--- config.mk ---
export PLATFORM = ihp-sg13g2
export DESIGN_NAME = paddle_ctrl
export DESIGN_NICKNAME = d
export VERILOG_FILES = /design/src/rtl/paddle_pkg.sv /design/src/rtl/paddle_accel.sv /design/src/rtl/paddle_ctrl.sv
export SDC_FILE = /design/constraint.sdc
export NUM_CORES = 1
export LEC_CHECK = 0
export BUFFER_PORTS_ARGS = -buffer_cell sg13g2_buf_4
export CORE_ASPECT_RATIO = 0.6
export CORE_MARGIN = 22
export CORE_UTILIZATION = 25
export DETAILED_ROUTE_END_ITERATION = 7
export HOLD_SLACK_MARGIN = 0.05
export PLACE_DENSITY_LB_ADDON = 0.25
export SYNTH_ARGS = -nofsm -noshare
export SYNTH_HDL_FRONTEND = slang
export SYNTH_SLANG_ARGS = --single-unit
--- constraint.sdc ---
create_clock -name clk -period 2.73 [get_ports clk]
set_input_delay 0.546 -clock clk [delete_from_list [all_inputs] [get_ports clk]]
set_output_delay 0.546 -clock clk [all_outputs]
set_load 0.005 [all_outputs]
--- src/rtl/paddle_pkg.sv ---
// Shared definitions for the breakout paddle path.
// - state_t : paddle movement FSM states
// - dir_t   : direction decoded from the left/right button levels at a frame tick
// - DEF_*   : default screen and paddle geometry, shared with the display and ball logic
package paddle_pkg;

  typedef enum logic [1:0] {
    IDLE   = 2'd0,
    MOVE_L = 2'd1,
    MOVE_R = 2'd2
  } state_t;

  typedef enum logic [1:0] {
    DIR_NONE = 2'd0,
    DIR_L    = 2'd1,
    DIR_R    = 2'd2
  } dir_t;

  localparam int unsigned DEF_SCREEN_W = 640;
  localparam int unsigned DEF_SCREEN_H = 480;
  localparam int unsigned DEF_PADDLE_W = 64;
  localparam int unsigned DEF_Y_POS    = 296;

endpackage

--- src/rtl/paddle_accel.sv ---
// Paddle speed ramp. Owns the per-frame speed and the same-direction frame counter.
// Ports:
//   clk      - system clock
//   rst      - asynchronous active-low reset
//   tick     - frame tick
//   same_dir - this tick continues the current movement direction
//   restart  - return speed to SPEED_MIN and clear the counter (any cycle)
//   speed    - pixels per frame to use on the next continuing tick
module paddle_accel #(
  parameter int unsigned SPEED_MIN    = 2,
  parameter int unsigned SPEED_MAX    = 8,
  parameter int unsigned ACCEL_FRAMES = 4,
  parameter int unsigned SPD_W        = 10
) (
  input  logic             clk,
  input  logic             rst,
  input  logic             tick,
  input  logic             same_dir,
  input  logic             restart,
  output logic [SPD_W-1:0] speed
);

  localparam int unsigned CNT_W = (ACCEL_FRAMES > 1) ? $clog2(ACCEL_FRAMES) : 1;
  localparam logic [CNT_W-1:0] CNT_LAST = CNT_W'(ACCEL_FRAMES - 1);
  localparam logic [SPD_W-1:0] SPD_MIN  = SPD_W'(SPEED_MIN);
  localparam logic [SPD_W-1:0] SPD_MAX  = SPD_W'(SPEED_MAX);

  logic [CNT_W-1:0] accel_cnt;
  logic [CNT_W-1:0] cnt_nxt;

  // The counter runs modulo ACCEL_FRAMES and the entry frame counts as frame one,
  // so speed steps on the frame where the counter lands on its last value: every
  // ACCEL_FRAMES moving frames, with the new speed used from the following frame.
  assign cnt_nxt = (accel_cnt == CNT_LAST) ? '0 : accel_cnt + 1'b1;

  always_ff @(posedge clk or negedge rst) begin
    if (!rst) begin
      speed     <= SPD_MIN;
      accel_cnt <= '0;
    end else if (restart) begin
      speed     <= SPD_MIN;
      accel_cnt <= '0;
    end else if (tick && same_dir) begin
      accel_cnt <= cnt_nxt;
      if (cnt_nxt == CNT_LAST && speed != SPD_MAX)
        speed <= speed + 1'b1;
    end
  end

endmodule

--- src/rtl/paddle_ctrl.sv ---
// Paddle position controller for the breakout display path.
// Moves the paddle once per frame from debounced left/right levels, ramping speed
// while a direction is held, and clamps at the screen edges. Defining
// PADDLE_WRAP_EN makes the paddle wrap to the opposite edge instead of clamping.
// Ports:
//   clk        - system clock
//   rst        - asynchronous active-low reset
//   frame_tick - one-cycle pulse per frame
//   move_left  - left request level
//   move_right - right request level
//   recenter   - one-cycle request to return to centre (wins over frame_tick)
//   x, y       - paddle top-left corner
//   moving     - x changed on the last frame tick
//   at_left    - x at the left edge
//   at_right   - x at the right edge
module paddle_ctrl
  import paddle_pkg::*;
#(
  parameter int unsigned SCREEN_W     = DEF_SCREEN_W,
  parameter int unsigned PADDLE_W     = DEF_PADDLE_W,
  parameter int unsigned X_W          = 10,
  parameter int unsigned Y_W          = 10,
  parameter int unsigned Y_POS        = DEF_Y_POS,
  parameter int unsigned SPEED_MIN    = 2,
  parameter int unsigned SPEED_MAX    = 8,
  parameter int unsigned ACCEL_FRAMES = 4
) (
  input  logic           clk,
  input  logic           rst,
  input  logic           frame_tick,
  input  logic           move_left,
  input  logic           move_right,
  input  logic           recenter,
  output logic [X_W-1:0] x,
  output logic [Y_W-1:0] y,
  output logic           moving,
  output logic           at_left,
  output logic           at_right
);

  localparam int unsigned X_MAX = SCREEN_W - PADDLE_W;
  localparam logic [X_W-1:0] X_MAX_X = X_W'(X_MAX);
  localparam logic [X_W-1:0] X_CTR_X = X_W'(X_MAX / 2);
  localparam logic [X_W:0]   X_MAX_E = (X_W + 1)'(X_MAX);
  localparam logic [X_W-1:0] SMIN_X  = X_W'(SPEED_MIN);

`ifdef PADDLE_WRAP_EN
  localparam logic [X_W-1:0] LEFT_EDGE  = X_MAX_X;
  localparam logic [X_W-1:0] RIGHT_EDGE = '0;
`else
  localparam logic [X_W-1:0] LEFT_EDGE  = '0;
  localparam logic [X_W-1:0] RIGHT_EDGE = X_MAX_X;
`endif

  state_t         state;
  state_t         state_nx;
  dir_t           dir;
  logic           same_dir;
  logic           restart;
  logic [X_W-1:0] speed;
  logic [X_W-1:0] step;
  logic [X_W:0]   x_ext;
  logic [X_W:0]   step_ext;
  logic [X_W-1:0] x_new;

  paddle_accel #(
    .SPEED_MIN    (SPEED_MIN),
    .SPEED_MAX    (SPEED_MAX),
    .ACCEL_FRAMES (ACCEL_FRAMES),
    .SPD_W        (X_W)
  ) u_accel (
    .clk      (clk),
    .rst      (rst),
    .tick     (frame_tick),
    .same_dir (same_dir),
    .restart  (restart),
    .speed    (speed)
  );

  always_comb begin
    dir = DIR_NONE;
    if (move_left && !move_right)
      dir = DIR_L;
    else if (move_right && !move_left)
      dir = DIR_R;
  end

  assign same_dir = (dir == DIR_L && state == MOVE_L) || (dir == DIR_R && state == MOVE_R);
  assign restart  = recenter || (frame_tick && !same_dir);

  // A tick that enters or reverses a direction moves at SPEED_MIN even though the
  // speed register still holds the previous run's value until that same edge.
  assign step     = same_dir ? speed : SMIN_X;
  assign x_ext    = {1'b0, x};
  assign step_ext = {1'b0, step};

  always_comb begin
    state_nx = IDLE;
    x_new    = x;
    unique case (dir)
      DIR_L: begin
        state_nx = MOVE_L;
        if (x_ext < step_ext)
          x_new = LEFT_EDGE;
        else
          x_new = X_W'(x_ext - step_ext);
      end
      DIR_R: begin
        state_nx = MOVE_R;
        if (x_ext > X_MAX_E - step_ext)
          x_new = RIGHT_EDGE;
        else
          x_new = X_W'(x_ext + step_ext);
      end
      default: begin
        state_nx = IDLE;
        x_new    = x;
      end
    endcase
  end

  always_ff @(posedge clk or negedge rst) begin
    if (!rst) begin
      state  <= IDLE;
      x      <= X_CTR_X;
      moving <= 1'b0;
    end else if (recenter) begin
      state  <= IDLE;
      x      <= X_CTR_X;
      moving <= 1'b0;
    end else if (frame_tick) begin
      state  <= state_nx;
      x      <= x_new;
      moving <= (x_new != x);
    end
  end

  assign y        = Y_W'(Y_POS);
  assign at_left  = (x == '0);
  assign at_right = (x == X_MAX_X);

endmodule

* After elaboration in Yosys (flattened, before gate mapping)
Cells that the tools add are included.
** Cells by class
- Add/sub/neg operators :: 5
- Magnitude comparators :: 2
- Eq/ne operators :: 9
- Multiplexer cells :: 19
- Reduce and logical (&&, ||, !) cells :: 17
** Operators with widths (number)
- 2-to-1 mux 10 bit :: 8
- case mux 10 bit (2 select lines) :: 1
- 2-to-1 mux 2 bit :: 7
- greater-than comparator 10 x 11 -> 1 bit :: 1
- subtractor 10 x 10 -> 11 bit, first input constant :: 1
- adder 10 x 1 -> 10 bit, second input constant :: 1
- adder 10 bit :: 1
- equality test 10 bit, second input constant :: 1
- logical NOT 10 bit :: 1
- less-than comparator 10 bit :: 1
- != test 10 bit :: 1
- != test 10 x 4 -> 1 bit, second input constant :: 1
- subtractor 10 bit :: 1
- equality test 2 bit, second input constant :: 4
- logical AND 1 bit :: 7
- nonzero test 2 bit :: 3
- equality test 2 x 1 -> 1 bit, second input constant :: 2
- case mux 2 bit (2 select lines) :: 1
- logical NOT 1 bit :: 3
- adder 2 x 1 -> 2 bit, second input constant :: 1
- logical OR 1 bit :: 2
- 2-to-1 mux 1 bit :: 2
- AND reduction 2 bit :: 1
** Word-level totals
- Register bits :: 25
- Input port bits :: 6
- Output and inout bits :: 23
- Word-level logic and storage cells :: 57

* Longest topological paths before layout
Gate-level depths: netlist (run 1).
- Depth after elaboration :: 15
- Gate-level depth with buffers :: 18
- Gate-level depth less buffers :: 12

* Cells and area by module
From an unflattened synthesis (run 1), not the netlist that was laid out.
** Unflattened totals
- Cells, all modules :: 577
- Area, all modules :: 6587.3 µm²
** Modules (own cells, without submodules)
- paddle_ctrl :: instances 1, cells an instance 513, area each 5469.6 µm², sequential area each 636.9 µm²
- paddle_accel :: instances 1, cells an instance 64, area each 1117.7 µm², sequential area each 587.9 µm²

* Worst setup path before layout (run 1)
OpenSTA, ideal clock, no wires.
- Path type :: input-to-reg
- Start :: in move_right
- End :: reg moving
- Setup time :: 0.138 ns
- Data arrival time :: 2.280 ns
- Data required time :: 2.592 ns
- Slack :: 0.312 ns
- Cell stages on the path :: 17
- Buffers on the path :: 5
- Path through :: nor2b_2 buf_8 a22oi_1 buf_4 or4_1 a221oi_1 a221oi_1 buf_2 nand3b_1 buf_4 and2_1 buf_4 a22oi_1 and4_1 nand4_1 nor4_2 a221oi_1
** Between the ends
- Cells in the longest elaborated chain, start to end :: 14
- Elaborated cells between the ends (all ways) :: 22
- Those cells by class :: add/sub: 3; order compare: 2; eq/ne: 3; mux: 8; reduce/logical: 6
** Ends and longest elaborated chain
- start, declared :: RTL line paddle_ctrl.sv:32 : input logic move_right,
- logical AND 1 bit / logical NOT 1 bit (equally long branches) :: RTL line paddle_ctrl.sv:84, paddle_ctrl.sv:82
- 2-to-1 mux 2 bit / logical AND 1 bit (equally long branches) :: RTL line paddle_ctrl.sv:84, paddle_ctrl.sv:82
- 2-to-1 mux 2 bit * :: RTL line paddle_ctrl.sv:82 : if (move_left && !move_right)
- equality test 2 x 1 -> 1 bit / equality test 2 bit (equally long branches) :: RTL line paddle_ctrl.sv:88, paddle_ctrl.sv:100
- logical AND 1 bit :: RTL line paddle_ctrl.sv:88 : assign same_dir = (dir == DIR_L && state == MOVE_L) || (dir == DIR_R && state == MOVE_R);
- logical OR 1 bit :: RTL line paddle_ctrl.sv:88
- 2-to-1 mux 10 bit :: RTL line paddle_ctrl.sv:93 : assign step = same_dir ? speed : SMIN_X;
- subtractor 10 x 10 -> 11 bit :: RTL line paddle_ctrl.sv:110 : if (x_ext > X_MAX_E - step_ext)
- greater-than comparator 10 x 11 -> 1 bit :: RTL line paddle_ctrl.sv:110
- 2-to-1 mux 10 bit :: RTL line paddle_ctrl.sv:110
- case mux 10 bit (2 select lines) * :: RTL line paddle_ctrl.sv:100 : unique case (dir)
- != test 10 bit * :: RTL line paddle_ctrl.sv:134 : moving <= (x_new != x);
- 2-to-1 mux 1 bit * :: RTL line paddle_ctrl.sv:131 : end else if (frame_tick) begin
- 2-to-1 mux 1 bit * :: RTL line paddle_ctrl.sv:127 : end else if (recenter) begin
- end signal, assigned :: RTL line paddle_ctrl.sv:134
- end, declared :: RTL line paddle_ctrl.sv:36 : output logic moving,
Mark *: on every way between the ends. The rest lies on a longest branch, timed or not. The select of a mux whose other input is x is not followed.
A chain may end at the register's enable or synchronous reset.

* Worst setup path in the final report (run 1)
Ends and elaborated chain as after synthesis.

==> run metrics, run 1 <==
outcome complete, no violations; endpoints failing setup 0; Synth Warn # 1; period utilization 0.9658; largest family of logic cells by synthesized area simple AND/OR/NAND/NOR gates; non-filler instance count after layout 679; Multi-input gate area 4848 sq um; placement row count 33; vias in the first global route 4734; CP Max Fanout 8; post-synthesis cell type count 40; cell leakage power 1215 nW; Remaining DRCs 0; top layer reached by signal wires Metal5; placed cells 665; Post-CTS Hold Buffers 0; final hold slack 328.9 ps; Int Pwr 0.7210 mW; Starting Density 0.2593; post-route ant nets 0; area grow syn2layout 10.01%; Post-Syn Area per Cell 11.55 sq um; Max Transition Viols Final 0; Fmax 0.3793 GHz; H-tree levels 2; initial DRC count 259; Worst-path clk slew 30 ps; post-DP HPWL 17570 microns; initial antenna violation count 0; Total Routing Usage GR 0.06174; sw frac 0.2508; total core area 26760 sq um; DR vias/cell 6.785; # fillers 1890; largest net degree at the start of global routing 9; area fraction in compound gates after synthesis 0.2715; peak supply drop 1564 uV; router iterations before antenna repair 4; clk_skew 4.677 ps; total wire length 21460 microns; PD cells 126.3 nW/um^2; Post-Synthesis Cells 601; detailed-route via count 4607; # diodes 0; DR WL Metal3 12140 microns; NetSw 0.2418 mW; die area 44840 sq um; Seq/Total Area, Yosys 0.1765; combinational power share 0.205; critical path type in -> reg; root buffer cell buf_8; Slew headroom 0.8584; Critical Path End Type flip-flop; GPL Wtd Cong 0.4936; Req. time, crit path 2740 ps; flop and latch count out of synthesis 25; max-fanout violation count 0; total gr overflow 0; Die W 259.1 microns; utilization after layout 0.2853; clock power share 0.262; post-route worst setup slack 93.36 ps; DRT Metal2 WL 8441 microns; crit path DAT 2650 ps; first-pass GRT wire length 31970 microns; number of port buffers 18; HP Class reg -> reg; portion of netlist area occupied by mux cells 0.01046; Register Area 1225 sq um; pre-CTS setup slack -99.00 ps; worst-skew pair later-pin latency 150 ps; Max Cap Viol 0; Tmin final 2637 ps; TritonCTS clock tree done; simple-gate share of the synthesized area 0.3763; Critical Path Start Type input pin; Synth Cell Area 6940 sq um; clock buffer depth 2; layout net count 684; xor and xnor area share after synthesis 0.03765; Num CTS Buffers 5; sequential share of power 0.533; Tap Count 0; clock sink total 25; # IOs 29; Worst Tran Pin Value 355.1 ps; WL per Instance 31.60 microns; Final Hold Vio Count 0; Top FF cell, synth dfrbpq_1; Metal4 wire length 728 microns; Die Height 173.1 microns; share of layout cells above drive strength 1 0.08837
## layout by cell type (no fill, tap or decap), types with 14 or more instances in the layout
| master | Yosys | routed |
|---|---|---|
| nor3_1 | 15 | 14 |
| nand2b_1 | 29 | 28 |
| nand4_1 | 14 | 14 |
| nand2_1 | 47 | 47 |
| a22oi_1 | 22 | 22 |
| nand3_1 | 26 | 26 |
| inv_1 | 24 | 27 |
| buf_4 | 8 | 22 |
| nor2b_1 | 14 | 14 |
| nor2_1 | 64 | 64 |
| xnor2_1 | 16 | 16 |
| a21oi_1 | 44 | 43 |
| a221oi_1 | 32 | 32 |
| buf_1 | 42 | 95 |
| o21ai_1 | 55 | 55 |
| dfrbpq_1 | 25 | 25 |
| a21o_1 | 20 | 20 |
## state kept, by name, indices dropped and copies added, names as in the netlist
| register | count |
|---|---|
| moving | 1 |
| state | 2 |
| x | 10 |
| u_accel.accel_cnt | 2 |
| u_accel.speed | 10 |
## timing repair
| action | 4_1_cts | 5_1_grt |
|---|---|---|
| setup buffers | 0 | 6 |
| endpoints found under the setup margin | 0 | 3 |
| resized for setup | 0 | 7 |
## layer usage
layer	vias up	track usage
Metal5	-	0
Metal4	13	0
Metal3	160	0.1318
Metal2	2143	0.1122
Metal1	2291	-
## power by group through the flow
| stage | registers, mW | clock network [mW] | logic (mW) |
|---|---|---|---|
| after floorplan | 0.513 | 0 | 0.131 |
| after global routing | 0.514 | 0.274 | 0.215 |
| after global placement | 0.519 | 0 | 0.189 |
| after detailed placement | 0.519 | 0 | 0.191 |
| final | 0.514 | 0.253 | 0.197 |
| after CTS | 0.514 | 0.259 | 0.192 |
## Yosys cell counts (5+ instances only)
cell | count | area [sq um]
or2_1 | 11 | 99.79
buf_2 | 14 | 127.0
a22oi_1 | 22 | 238.7
nand2_1 | 47 | 341.1
buf_4 | 8 | 116.1
and2_1 | 12 | 108.9
nor3_1 | 15 | 136.1
a21oi_1 | 44 | 399.2
buf_1 | 42 | 304.8
or3_1 | 7 | 88.91
dfrbpq_1 | 25 | 1225
a21o_1 | 20 | 254.0
inv_1 | 24 | 130.6
nand3b_1 | 10 | 127.0
or4_1 | 5 | 72.58
nor2_1 | 64 | 464.5
and3_1 | 6 | 76.20
a221oi_1 | 32 | 464.5
o21ai_1 | 55 | 499.0
nand4_1 | 14 | 152.4
and4_1 | 5 | 72.58
nand2b_1 | 29 | 263.1
xnor2_1 | 16 | 232.2
nand3_1 | 26 | 235.9
nor4_1 | 5 | 54.43
nor2b_1 | 14 | 127.0
## through the flow
| step | cell area (sq um) | total power [mW] | TNS (ps) |
|---|---|---|---|
| floorplan | 6998 | 0.6442 | 0 |
| global placement | 7425 | 0.7081 | -28.51 |
| detailed placement | 7425 | 0.7095 | -116.8 |
| CTS | 7559 | 0.9638 | 0 |
| global route | 7635 | 1.003 | -1.387 |
| finish | 7635 | 0.9640 | 0 |
## critical path, stage by stage
cell and delay [ps]:
buf_4 80, nor2b_2 110, a22oi_1 100, buf_8 110, buf_8 80, buf_4 110, o21ai_1 230, a22oi_1 140
a221oi_1 170, buf_2 120, buf_2 100, nor2_2 60, buf_1 110, a22oi_1 120, a22oi_1 100, o21ai_1 140
nor4_2 70, a221oi_1 140
## worst paths after layout
check,startpoint,end,slack [ps],cells past startpoint
worst max-delay path,move_right,moving$_DFFE_PN0P_,90,18
worst min-delay path,moving$_DFFE_PN0P_,moving$_DFFE_PN0P_,330,2
worst max register to register,u_accel.speed[2]$_DFFE_PN0P_,moving$_DFFE_PN0P_,210,14
worst min register to register,moving$_DFFE_PN0P_,moving$_DFFE_PN0P_,330,2
max in group asynchronous,rst,u_accel.speed[0]$_DFFE_PN0P_,1560,3
min in group asynchronous,rst,x[7]$_DFFE_PN0P_,590,1
## logic make-up after synthesis
| logic type | after synthesis |
|---|---|
| compound gates | 175 |
| xor+xnor | 18 |
| buf+inv | 95 |
| flops | 25 |
| mux | 4 |
| other cells | 2 |
| simple gates | 282 |
## final cells by class
cell class / count / area share
clock inverter: 3 / 0.002139
clock buffer: 5 / 0.01545
inverter: 25 / 0.01806
multi-input combinational: 479 / 0.6350
timing repair buffer: 132 / 0.1595
sequential: 25 / 0.1604
tie: 10 / 0.009506
Power figures use the tool's default switching activity.
==> run 2, diff against run 1 <==
==> constraint.sdc (replaced) <==
create_clock -name clk -period 2.73 [get_ports clk]
set_input_delay 0.273 -clock clk [delete_from_list [all_inputs] [get_ports clk]]
set_output_delay 0.273 -clock clk [all_outputs]
set_load 0.005 [all_outputs]
==> run metrics, run 2 (synthesized netlist as in run 1, its figures left out) <==
Die W 259.1 microns (unchanged); Tmin final 2609 ps (-27.42 ps); Max Cap Viol 0 (unchanged); H-tree levels 2 (unchanged); area grow syn2layout 6.222%; critical path type reg -> reg; crit path DAT 2620 ps (-30 ps); clk_skew 5.129 ps (+0.4515 ps); vias in the first global route 4635 (-2.1%); TritonCTS clock tree done; R2R cell count 15 (+1); total wire length 21810 microns (+1.6%); worst-skew pair later-pin latency 150 ps (about the same); post-route ant nets 0 (unchanged); # diodes 0 (unchanged); largest net degree at the start of global routing 9 (unchanged); Die Height 173.1 microns (unchanged); outcome complete, no violations; share of layout cells above drive strength 1 0.08104 (-0.007325); Worst path most repeated cell a221oi_1; slowest cell on the critical path dfrbpq_1; Tap Count 0 (unchanged); first-pass GRT wire length 32810 microns (+2.6%); Hold Path Cell Cnt 2 (unchanged); number of port buffers 18 (unchanged); router iterations before antenna repair 5 (+1); commonest non-fill, non-tap cell in the layout buf_1; Fmax 0.3833 GHz (+1.1%); layout net count 659 (-3.7%); HP Class in -> reg; Critical Path End Type flip-flop; max-fanout violation count 0 (unchanged); placement row count 33 (unchanged); Max Transition Viols Final 0 (unchanged); period utilization 0.9558 (-0.01004); total core area 26760 sq um (unchanged); CP max stage delay 270 ps (+40 ps); cell leakage power 1224 nW (+0.77%); detailed-route via count 4616 (+0.20%); total gr overflow 0 (unchanged); root buffer cell buf_8; endpoints failing setup 0 (unchanged); RSZ-0062 raised after global routing false; final hold slack 276.4 ps (-52.57 ps); Req. time, crit path 2740 ps (about the same); initial DRC count 266 (+2.7%); die area 44840 sq um (unchanged); GPL Wtd Cong 0.5051 (+2.3%); Final Hold Vio Count 0 (unchanged); crit-path cells buf_1 > nor2b_1 > a22oi_1 > a221oi_1 > a221oi_1 > buf_2 > buf_1 > or2_1 > a21o_1 > or3_1 > and3_1 > a221oi_1 > nand4_1 > nor4_2 > a221oi_1; PD cells 129.8 nW/um^2 (+2.8%); Num CTS Buffers 5 (unchanged); Worst Tran Pin Value 324.5 ps (-30.68 ps); peak supply drop 1323 uV (-15%); clock buffer depth 2 (unchanged); Starting Density 0.2593 (unchanged); clock sink total 25 (unchanged); Worst-path clk slew 30 ps (about the same); top flop regs u_accel.speed: 10 flops, x: 10 flops; most frequent cells in the layout 77 x buf_1, 64 x nor2_1, 55 x o21ai_1; Critical Path Start Type flip-flop; post-DP HPWL 17990 microns (+2.4%); Remaining DRCs 0 (unchanged); Total Routing Usage GR 0.06341 (+0.001669); # IOs 29 (unchanged); CP Max Fanout 8 (unchanged); Slew headroom 0.8706 (+0.01224); DR vias/cell 7.058 (+4.0%); Overall Power 0.9566 mW (-0.76%); initial antenna violation count 0 (unchanged); WL per Instance 33.34 microns (+5.5%)
-- run 2: changes by cell type in the layout (fill, tap and decap cells not counted), sizes merged --
cell  before  now
buf      137  112
-- run 2: critical path: cells and delay by family (launching register included) --
| kind | cells | cell delay [ps] |
|---|---|---|
| AO/OA/AOI/OAI | 6 | 900 |
| AND/OR/NAND/NOR | 6 | 850 |
| buffers and inverters | 3 | 460 |
| flip-flops | 1 | 270 |
-- run 2: final cells by class --
cell class | count | area [sq um]
multi-input cells | 479 | 4843
fillers | 1921 | 19390
repair buffers | 107 | 959.8
clock buffers | 5 | 117.9
inverters | 25 | 137.9
tie cells | 10 | 72.58
clock inverters | 3 | 16.33
flip-flops and latches | 25 | 1225
-- run 2: path summary, 6_finish.rpt --
check | startpoint | endpoint | slack, ps
setup / recovery | u_accel.speed[2]$_DFFE_PN0P_ | moving$_DFFE_PN0P_ | 120
setup reg to reg | u_accel.speed[2]$_DFFE_PN0P_ | moving$_DFFE_PN0P_ | 120
min in group asynchronous | rst | x[8]$_DFFE_PN1P_ | 310
hold reg to reg | moving$_DFFE_PN0P_ | moving$_DFFE_PN0P_ | 330
max in group asynchronous | rst | x[0]$_DFFE_PN0P_ | 1840
hold / removal | recenter | u_accel.accel_cnt[0]$_DFFE_PN0P_ | 280
-- run 2: where the power goes --
part	internal, mW	switching, mW	total (mW)
combinational	0.0703	0.121	0.191
sequential	0.505	0.00922	0.515
clock	0.139	0.111	0.251
-- run 2: layer usage --
layer   part of all wire   GRT usage  routed length [microns]
Metal5            0.0058    0.001012                      126
Metal4             0.033  0.00009573                      723
Metal3              0.57      0.1366                    12440
Metal2              0.39      0.1124                     8514
-- run 2: what timing repair did --
item	4_1_cts	5_1_grt
hold buffers	0	0
setup endpoints to repair	0	2
resized for setup	0	7
hold endpoints to repair	0	0
setup buffers	0	13
-- run 2: metrics by stage --
stage                     cells  setup WS, ps  setup TNS [ps]  area, sq um  utilization
after global placement      633        -17.05          -17.05         7089       0.2649
final                       654         120.8               0         7372       0.2754
after floorplan             609         584.8               0         6998            -
after detailed placement    633        -57.49          -57.49         7089       0.2649
after global routing        654         3.144               0         7372       0.2754
after CTS                   641         111.3               0         7223       0.2699
==> run 3, diff against run 2 <==
--- a/config.mk
+++ b/config.mk
@@ -12,6 +12,7 @@
 export DETAILED_ROUTE_END_ITERATION = 7
 export HOLD_SLACK_MARGIN = 0.05
 export PLACE_DENSITY_LB_ADDON = 0.25
+export SETUP_SLACK_MARGIN = 0.5
 export SYNTH_ARGS = -nofsm -noshare
 export SYNTH_HDL_FRONTEND = slang
 export SYNTH_SLANG_ARGS = --single-unit
==> constraint.sdc (replaced) <==
create_clock -name clk -period 3.3 [get_ports clk]
set_input_delay 0.33 -clock clk [delete_from_list [all_inputs] [get_ports clk]]
set_output_delay 0.33 -clock clk [all_outputs]
set_load 0.005 [all_outputs]
==> run metrics, run 3 (synthesized netlist as in run 1, its figures left out) <==
initial antenna violation count 0 (unchanged); capturing point of the worst reg2reg path moving$_DFFE_PN0P_; # diodes 0 (unchanged); Worst Tran Pin Value 356.1 ps (+31.63 ps); endpoints failing setup 0 (unchanged); max-fanout violation count 0 (unchanged); DR WL Metal3 11530 microns (-7.3%); Fmax 0.3837 GHz (+0.11%); Num CTS Buffers 5 (unchanged); placement row count 33 (unchanged); Req. time, crit path 3310 ps (+570 ps); number of port buffers 18 (unchanged); total core area 26760 sq um (unchanged); router iterations before antenna repair 4 (-1); worst-skew pair later-pin latency 150 ps (about the same); Min-Delay Endpoint moving$_DFFE_PN0P_; Die Height 173.1 microns (unchanged); commonest non-fill, non-tap cell in the layout buf_1; period utilization 0.7898 (-0.1659); DR vias/cell 6.991 (-0.96%); vias in the first global route 4607 (-0.60%); TritonCTS clock tree done; total gr overflow 0 (unchanged); total wire length 21020 microns (-3.6%); most frequent cells in the layout 67 x buf_1, 64 x nor2_1, 55 x o21ai_1; top flop regs u_accel.speed: 10 flops, x: 10 flops; Final Hold Vio Count 0 (unchanged); clock buffer depth 2 (unchanged); post-route ant nets 0 (unchanged); outcome complete, no violations; Hold Path Cell Cnt 2 (unchanged); r2r setup slk 690 ps (+570 ps); pre-CTS setup slack 435.6 ps (+493.0 ps); crit path DAT 2620 ps (about the same); peak supply drop 2454 uV (+86%); cell leakage power 1225 nW (about the same); Worst-path clk slew 30 ps (about the same); Tap Count 0 (unchanged); clk_skew 4.408 ps (-0.7212 ps); RSZ-0062 raised after global routing false; PD cells 107.8 nW/um^2 (-17%); R2R cell count 12 (-3); setup_tns 0 ps (unchanged); post-route worst setup slack 693.5 ps (+572.8 ps); H-tree levels 2 (unchanged); clock sink total 25 (unchanged); post-DP HPWL 17250 microns (-4.1%); Die W 259.1 microns (unchanged); Critical Path Start Type flip-flop; Tmin final 2606 ps (-2.755 ps); utilization after layout 0.2718 (-0.003661); layout net count 644 (-2.3%); die area 44840 sq um (unchanged); share of layout cells above drive strength 1 0.07825 (-0.002792); critical path type reg -> reg; largest net degree at the start of global routing 9 (unchanged); DRT Metal2 WL 8993 microns (+5.6%); root buffer cell buf_8; HP Class reg -> reg; Total Routing Usage GR 0.06195 (-0.001455); Max Transition Viols Final 0 (unchanged); first-pass GRT wire length 32300 microns (-1.6%); # fillers 1939 (+0.94%); Max Cap Viol 0 (unchanged); detailed-route via count 4467 (-3.2%); Slew headroom 0.8580 (-0.01262); Remaining DRCs 0 (unchanged); GPL Wtd Cong 0.5052 (about the same); # IOs 29 (unchanged); area grow syn2layout 4.810%; R2R Path Start u_accel.speed[1]$_DFFE_PN1P_; final hold slack 323.1 ps (+46.78 ps); Critical Path End Type flip-flop; Metal4 wire length 495 microns (-32%); initial DRC count 181 (-32%); CP Max Fanout 8 (unchanged); Hold Path Origin moving$_DFFE_PN0P_; Starting Density 0.2593 (unchanged); WL per Instance 32.90 microns (-1.3%); Overall Power 0.7844 mW (-18%)
run 3: report_power, final:
part	switching (mW)	internal [mW]
logic	0.0993	0.0572
clock network	0.0858	0.115
registers	0.00772	0.418
total	0.193	0.590
run 3: worst max-delay path, stage by stage, from the launching register on:
cell	delay, ps
dfrbpq_1	260
buf_1	210
inv_1	200
a221oi_1	350
nor4_2	140
a221oi_1	220
nand3b_1	170
and2_1	220
or4_1	150
nand4_1	150
a22oi_1	170
and3_1	160
a221oi_1	60
run 3: how the worst max path moves through the flow:
stage,startpoint,to
global route,u_accel.speed[1]$_DFFE_PN1P_,moving$_DFFE_PN0P_
CTS,move_left,moving$_DFFE_PN0P_
finish,u_accel.speed[1]$_DFFE_PN1P_,moving$_DFFE_PN0P_
floorplan,move_right,moving$_DFFE_PN0P_
global placement,move_left,moving$_DFFE_PN0P_
detailed placement,move_left,moving$_DFFE_PN0P_
run 3: cell type report:
cell class                      instances  area (sq um)  share of cell area
Inverter                               25         137.9             0.01896
Timing Repair Buffer                   92         851.0              0.1170
Tie cell                               10         72.58            0.009978
Clock inverter                          3         16.33            0.002245
Multi-Input combinational cell        479          4852              0.6670
Clock buffer                            5         117.9             0.01621
Sequential cell                        25          1227              0.1686
run 3: routing by layer:
layer   track usage  vias up  part of all wire
Metal5            0        -                 0
Metal4    0.0003829        0             0.024
Metal3       0.1266      127              0.55
Metal2       0.1192     2135              0.43
Metal1            -     2205                 -
run 3: stage by stage:
stage	cells	cell area [sq um]
finish	639	7274
global route	639	7274
CTS	634	7200
detailed placement	626	7062
global placement	626	7062
floorplan	609	6998
run 3: timing repair:
item	in CTS	in global routing
gates resized for setup	1	5
hold buffers	0	0
setup endpoints to repair	1	2
hold endpoints to repair	0	0
setup buffers	0	5
pin swaps	0	3
